`config.mk`:
```
export PLATFORM = ihp-sg13g2
export DESIGN_NAME = prefix_adder_pipe
export DESIGN_NICKNAME = d
export VERILOG_FILES = /design/src/rtl/prefix_adder_pipe.sv
export SDC_FILE = /design/constraint.sdc
export NUM_CORES = 1
export LEC_CHECK = 0
export ABC_AREA = 1
export ABC_CLOCK_PERIOD_IN_PS = 13800
export BUFFER_PORTS_ARGS = -buffer_cell sg13g2_buf_4
export CORE_MARGIN = 24
export CORE_UTILIZATION = 62
export CTS_CLUSTER_SIZE = 8
export DETAILED_ROUTE_END_ITERATION = 10
export GPL_TIMING_DRIVEN = 0
export HOLD_SLACK_MARGIN = 0.06
export PLACE_DENSITY_LB_ADDON = 0.25
export SKIP_LAST_GASP = 1
export SLEW_MARGIN = 20
export SYNTH_ARGS = -nofsm -noshare
export SYNTH_HDL_FRONTEND = slang
export SYNTH_SLANG_ARGS = --single-unit
```
`constraint.sdc`:
```
create_clock -name clk -period 13.8 [get_ports clk]
set_clock_uncertainty 0.1 [all_clocks]
set_input_delay 0.69 -clock clk [delete_from_list [all_inputs] [get_ports clk]]
set_output_delay 0.69 -clock clk [all_outputs]
set_load 0.03 [all_outputs]
```
`src/rtl/prefix_adder_pipe.sv`:
```
// prefix_adder_pipe: pipelined Kogge-Stone add/sub with valid/ready and a sideband tag.
// Define PREFIX_ADDER_PIPE_STATS_EN to add the op_count/stall_count outputs.
module prefix_adder_pipe #(
  parameter int WIDTH     = 32,
  parameter int REG_EVERY = 2,
  parameter int TAG_W     = 4
) (
  input  logic             clk,
  input  logic             reset,
  input  logic             in_valid,
  output logic             in_ready,
  input  logic [WIDTH-1:0] a,
  input  logic [WIDTH-1:0] b,
  input  logic             cin,
  input  logic             sub,
  input  logic [TAG_W-1:0] in_tag,
  output logic             out_valid,
  input  logic             out_ready,
  output logic [WIDTH-1:0] sum,
  output logic             cout,
  output logic             ovf,
  output logic [TAG_W-1:0] out_tag
`ifdef PREFIX_ADDER_PIPE_STATS_EN
  ,
  output logic [31:0]      op_count,
  output logic [31:0]      stall_count
`endif
);

  localparam int LG = $clog2(WIDTH);
  localparam int NG = (LG + REG_EVERY - 1) / REG_EVERY;

  logic                        advance;
  logic [NG:0]                 v;
  logic [NG:0][WIDTH-1:0]      rg;
  logic [NG-1:0][WIDTH-1:0]    rp;
  logic [NG:0][WIDTH-1:0]      rx;
  logic [NG:0]                 rc;
  logic [NG:0]                 rsa;
  logic [NG:0]                 rsb;
  logic [NG:0][TAG_W-1:0]      rt;

  logic [NG:0][WIDTH-1:0]      gin;
  logic [NG-1:0][WIDTH-1:0]    pin;

  logic [WIDTH-1:0] bm;
  logic [WIDTH-1:0] g0;
  logic [WIDTH-1:0] p0;
  logic             c0;

  // Bit 0 absorbs the carry-in so the prefix tree needs no extra column.
  always_comb begin
    bm    = sub ? ~b : b;
    c0    = sub | cin;
    g0    = a & bm;
    p0    = a | bm;
    g0[0] = (a[0] & bm[0]) | (a[0] & c0) | (bm[0] & c0);
    p0[0] = g0[0];
  end

  assign gin[0] = g0;
  assign pin[0] = p0;

  for (genvar l = 0; l < LG; l++) begin : g_lvl
    localparam int D = 1 << l;
    logic [WIDTH-1:0] gi;
    logic [WIDTH-1:0] pi;
    logic [WIDTH-1:0] go;
    if (l % REG_EVERY == 0) begin : g_head
      assign gi = rg[l / REG_EVERY];
      assign pi = rp[l / REG_EVERY];
    end else begin : g_mid
      assign gi = g_lvl[l-1].go;
      assign pi = g_lvl[l-1].g_p.po;
    end
    assign go = gi | (pi & {gi[WIDTH-1-D:0], {D{1'b0}}});
    if (l < LG - 1) begin : g_p
      logic [WIDTH-1:0] po;
      assign po = pi & {pi[WIDTH-1-D:0], {D{1'b1}}};
    end
  end

  for (genvar i = 0; i < NG; i++) begin : g_grp
    localparam int LAST =
      ((i + 1) * REG_EVERY < LG) ? (i + 1) * REG_EVERY - 1 : LG - 1;
    assign gin[i+1] = g_lvl[LAST].go;
    if (i < NG - 1) begin : g_pp
      assign pin[i+1] = g_lvl[LAST].g_p.po;
    end
  end

  assign out_valid = v[NG];
  assign advance   = ~out_valid | out_ready;
  assign in_ready  = advance;

  // Global stall: every stage, bubbles included, moves only on advance.
  always_ff @(posedge clk or posedge reset) begin
    if (reset) begin
      v   <= '0;
      rg  <= '0;
      rp  <= '0;
      rx  <= '0;
      rc  <= '0;
      rsa <= '0;
      rsb <= '0;
      rt  <= '0;
    end else if (advance) begin
      v   <= {v[NG-1:0], in_valid};
      rg  <= gin;
      rp  <= pin;
      rx  <= {rx[NG-1:0], a ^ bm};
      rc  <= {rc[NG-1:0], c0};
      rsa <= {rsa[NG-1:0], a[WIDTH-1]};
      rsb <= {rsb[NG-1:0], bm[WIDTH-1]};
      rt  <= {rt[NG-1:0], in_tag};
    end
  end

  assign sum     = rx[NG] ^ {rg[NG][WIDTH-2:0], rc[NG]};
  assign cout    = rg[NG][WIDTH-1];
  assign ovf     = (rsa[NG] == rsb[NG]) & (sum[WIDTH-1] != rsa[NG]);
  assign out_tag = rt[NG];

`ifdef PREFIX_ADDER_PIPE_STATS_EN
  always_ff @(posedge clk or posedge reset) begin
    if (reset) begin
      op_count    <= '0;
      stall_count <= '0;
    end else begin
      if (out_valid & out_ready)
        op_count <= op_count + 32'd1;
      if (out_valid & ~out_ready & (stall_count != '1))
        stall_count <= stall_count + 32'd1;
    end
  end
`endif

endmodule

```
==> results summary <==
The flow ran to the end, and the final reports show no timing, DRC or antenna violations. After clock tree synthesis, the clock-pin slew on the worst setup and hold paths is ~0.030 ns. The combinational share of power came out at 0.248. The full die area came out at between 0.07 and 0.08 mm2. The number of diodes is 0. The part of the cycle the worst path needs is 0.1786. TritonCTS created 55 clock buffers. The final-layout setup total negative slack came out at 0 ns. Before antenna repair, the detailed router went through 5 iterations. Using the TritonRoute via totals, the vias-per-cell ratio works out to 6.370. The Metal2 wire length is 33790 um.

The final number of setup-violating endpoints came out at 0. The number of synthesis warnings is 1. The library cell used most frequently in the layout, excluding fill and tap cells, is nand2_1.

The mean instance size in the synthesized netlist is 17.29 um2. The worst hold slack after final layout is 0.1868 ns. In this run, synthesis produced a sequential element count of 363. From left edge to right edge, the die measures 269.6 um. The worst setup path is launched from an input port. The number of global-route vias before repair came out at approximately 13000.

For this run, the total global-route usage over all layers was measured as 0.1191. After clock tree synthesis, the flow added hold-fix buffers numbering 0. After technology mapping, the gate count stands at 1762. For this block, the routed nets add up to 66470 um of wire. The total instance count after detailed placement is ~2000. The startpoint of the lowest-slack hold path is rx[83]. For the finished layout, the period the worst path requires is 2.464 ns. The static leakage is 1.052 uW. In this run the standard cell core region covers 0.04768 mm2. The clock power share is 0.214. The global-route wire length before repair came out at 99780 um.

The total of cells resized after clock tree synthesis is 0. After detailed routing, no signal wire sits above Metal5. The CTS tree is done. In this run the clock root is driven by a buf_8. The routed wire length per instance is approximately 32 um. The number of nets in the final layout came out at ~2100. In this run the tool buffered the top-level ports with 112 buffer cells. Along the worst hold path, the cell count comes to 2. In the detailed route, the total length drawn on Metal4 is approximately 3600 um.

The placement row count is 57. Derived from the worst setup path, the maximum achievable clock frequency is between 400 and 500 MHz. The transition time of the tightest slew-check pin is just over 0.5 ns.

The number of buffers inserted by post-CTS setup repair is 0. The max-fanout violation count came out at 0. The initial antenna violation count came out at 0. The clock sink total came out at 363. The end point of the most critical hold path is rx[83]. Of the cells placed in the final design, the portion with a size suffix greater than 1 is 0.1253.

The portion of the post-synthesis area used by sequential elements came out at 0.5839. The netlist area before placement is slightly above 0.03 mm2. Across the VDD grid, the largest voltage drop is 0.001700 V. Traced cell by cell, the critical path runs through buf_4 > nand2b_1 > buf_8 > buf_4 > buf_1 > buf_4 > buf_4. The iteration-0 DRC count of the detailed router is 1015. The number of well taps is 0. The share of total power consumed by net switching is 0.2603. The number of max-capacitance violations reported is 0.

The layout-stage area growth over the synthesis result came out at 16.74%. The clock insertion delay at the later pin of the skew report is roughly 0.32 ns. The max-slew violation total from the final report is 0. The number of remaining DRC errors is 0.

The final hold violation count is 0. In this run the vertical extent of the chip is 269.6 um. The number of buffers between clock root and the deepest sink is 3. The normalized max-slew margin came out at 0.7976.

After the flow finishes, the layout carries non-filler instances totaling 2075. The worst setup path is of the input port to output port kind. Leaving out fill and tap cells, the most frequent cells in the layout are nand2_1, dfrbpq_1, inv_1. The post-layout total power came out at about 4000 uW.

The number of nets with antenna violations after routing came out at 0. In this design, the critical path's most frequently occurring cell is buf_4. The min-delay analysis places its worst path in the category flop to flop. The power per cell area came out at 112.8 mW/mm2. The via total after detailed routing came out at 13220.

The worst register-to-register path ends at rg[108]. The part of the total power dissipated in sequential elements is 0.538. For this configuration, the core starts out at a cell density of 0.6388.

The internal power component is between 2000 and 3000 uW. The H-tree depth is 3. The switching power summed over all nets came out at 1044 uW. The I/O pin count came out at between 100 and 150. The largest net degree at the start of global routing is 9. Setup repair after global routing left no endpoint under its margin.

Counting distinct cell types in the post-synthesis netlist gives 24. The worst setup path is captured at an output port. The data arrival at the endpoint of the critical path came out at 1.67 ns. The remaining global-route overflow came out at 0. The sum of Metal3 wire segment lengths after detailed routing came out at 28880 um. The required time of the worst setup path is 13.01 ns. The startpoint identified for the worst register-to-register timing path is v[3]. The post-synth net total is 1836. The number of cells on the worst reg-to-reg path came out at 9.

The routability congestion estimate from global placement came out at 0.4947. The worst-path maximum fanout came out at 8. The worst-path cell with the longest stage delay is buf_1. The launch point of the worst path is out_ready. On the worst path, the slowest cell contributes a delay of 0.29 ns. The post-detailed-placement half-perimeter wirelength came out at 53220 um. The setup slack of the worst register-to-register path came out at 11.53 ns.
-- synth_stat cells (all sizes together) --
| library cell | n | area (um2) |
|---|---|---|
| inv | 181 | 990.7 |
| nor2 | 130 | 947.1 |
| o21ai | 176 | 1597 |
| nand4 | 1 | 10.89 |
| nand2 | 396 | 2874 |
| and2 | 8 | 72.58 |
| nand3 | 86 | 780.2 |
| nor3 | 12 | 166.9 |
| nand2b | 65 | 589.7 |
| buf | 84 | 1526 |
| a21oi | 147 | 1334 |
| xor2 | 33 | 479.0 |
| a21o | 20 | 254.0 |
| mux2 | 53 | 961.6 |
| nand3b | 6 | 76.20 |
| xnor2 | 1 | 14.52 |
| dfrbpq | 363 | 17780 |
-- layout make-up --
class | instances | area, um2
clock buffers | 58 | 2435
multi-input cells | 1134 | 10160
repair buffers | 255 | 2664
plain buffers | 84 | 1526
flip-flops and latches | 363 | 17780
fillers | 1937 | 12120
inverters | 181 | 990.7
-- state kept, by name, summed over array words and instances (netlist names) --
| register | flops |
|---|---|
| cout | 1 |
| g_lvl.gi | 96 |
| g_lvl.pi | 75 |
| out_tag | 4 |
| rc | 4 |
| rg | 31 |
| rsa | 4 |
| rsb | 4 |
| rt | 12 |
| rx | 128 |
| v | 4 |
-- worst max-delay path by stage --
stage | endpoint | slack, ns | depth (start not counted)
6_report | in_ready | 11.34 | 7
5_1_grt | rg[108] | 11.27 | 9
4_1_cts | rg[108] | 11.34 | 9
3_5_place_dp | rg[108] | 11.01 | 9
3_3_place_gp | v[3] | 4.61 | 2
2_1_floorplan | cout | 6.69 | 1
-- through the flow --
stage / cell area (um2) / utilization / worst slack (ns)
6_report: 35560 / 0.7457 / 11.34
5_1_grt: 35560 / 0.7457 / 11.27
4_1_cts: 35560 / 0.7457 / 11.34
3_5_place_dp: 33120 / 0.6947 / 11.01
3_3_place_gp: 32080 / 0.6729 / 4.612
2_1_floorplan: 30460 / - / 6.691
-- critical path: cells and delay by family --
family / cells / cell delay, ns
simple gates: 1 / 0.08
buf+inv: 6 / 0.90
-- power groups by stage --
stage | Clock (uW) | Sequential [uW] | Combinational [uW]
6_report | 858 | 2160 | 994
5_1_grt | 888 | 2190 | 1080
4_1_cts | 856 | 2160 | 993
3_5_place_dp | 0 | 2170 | 980
3_3_place_gp | 0 | 2200 | 912
2_1_floorplan | 0 | 2130 | 624
-- routing by layer --
layer   global-route usage  up-vias
Metal4            0.005203       17
Metal3              0.1854      425
Metal1                   -     6595
Metal5                   0        -
Metal2              0.2976     6180
-- cell families after synthesis --
group | after synthesis | synth area share
buffers and inverters | 265 | 0.08263
AND/OR/NAND/NOR | 704 | 0.1812
XOR/XNOR | 34 | 0.01620
multiplexers | 53 | 0.03157
flip-flops | 363 | 0.5839
AO/OA/AOI/OAI | 343 | 0.1046
Power figures use the tool's default switching activity.
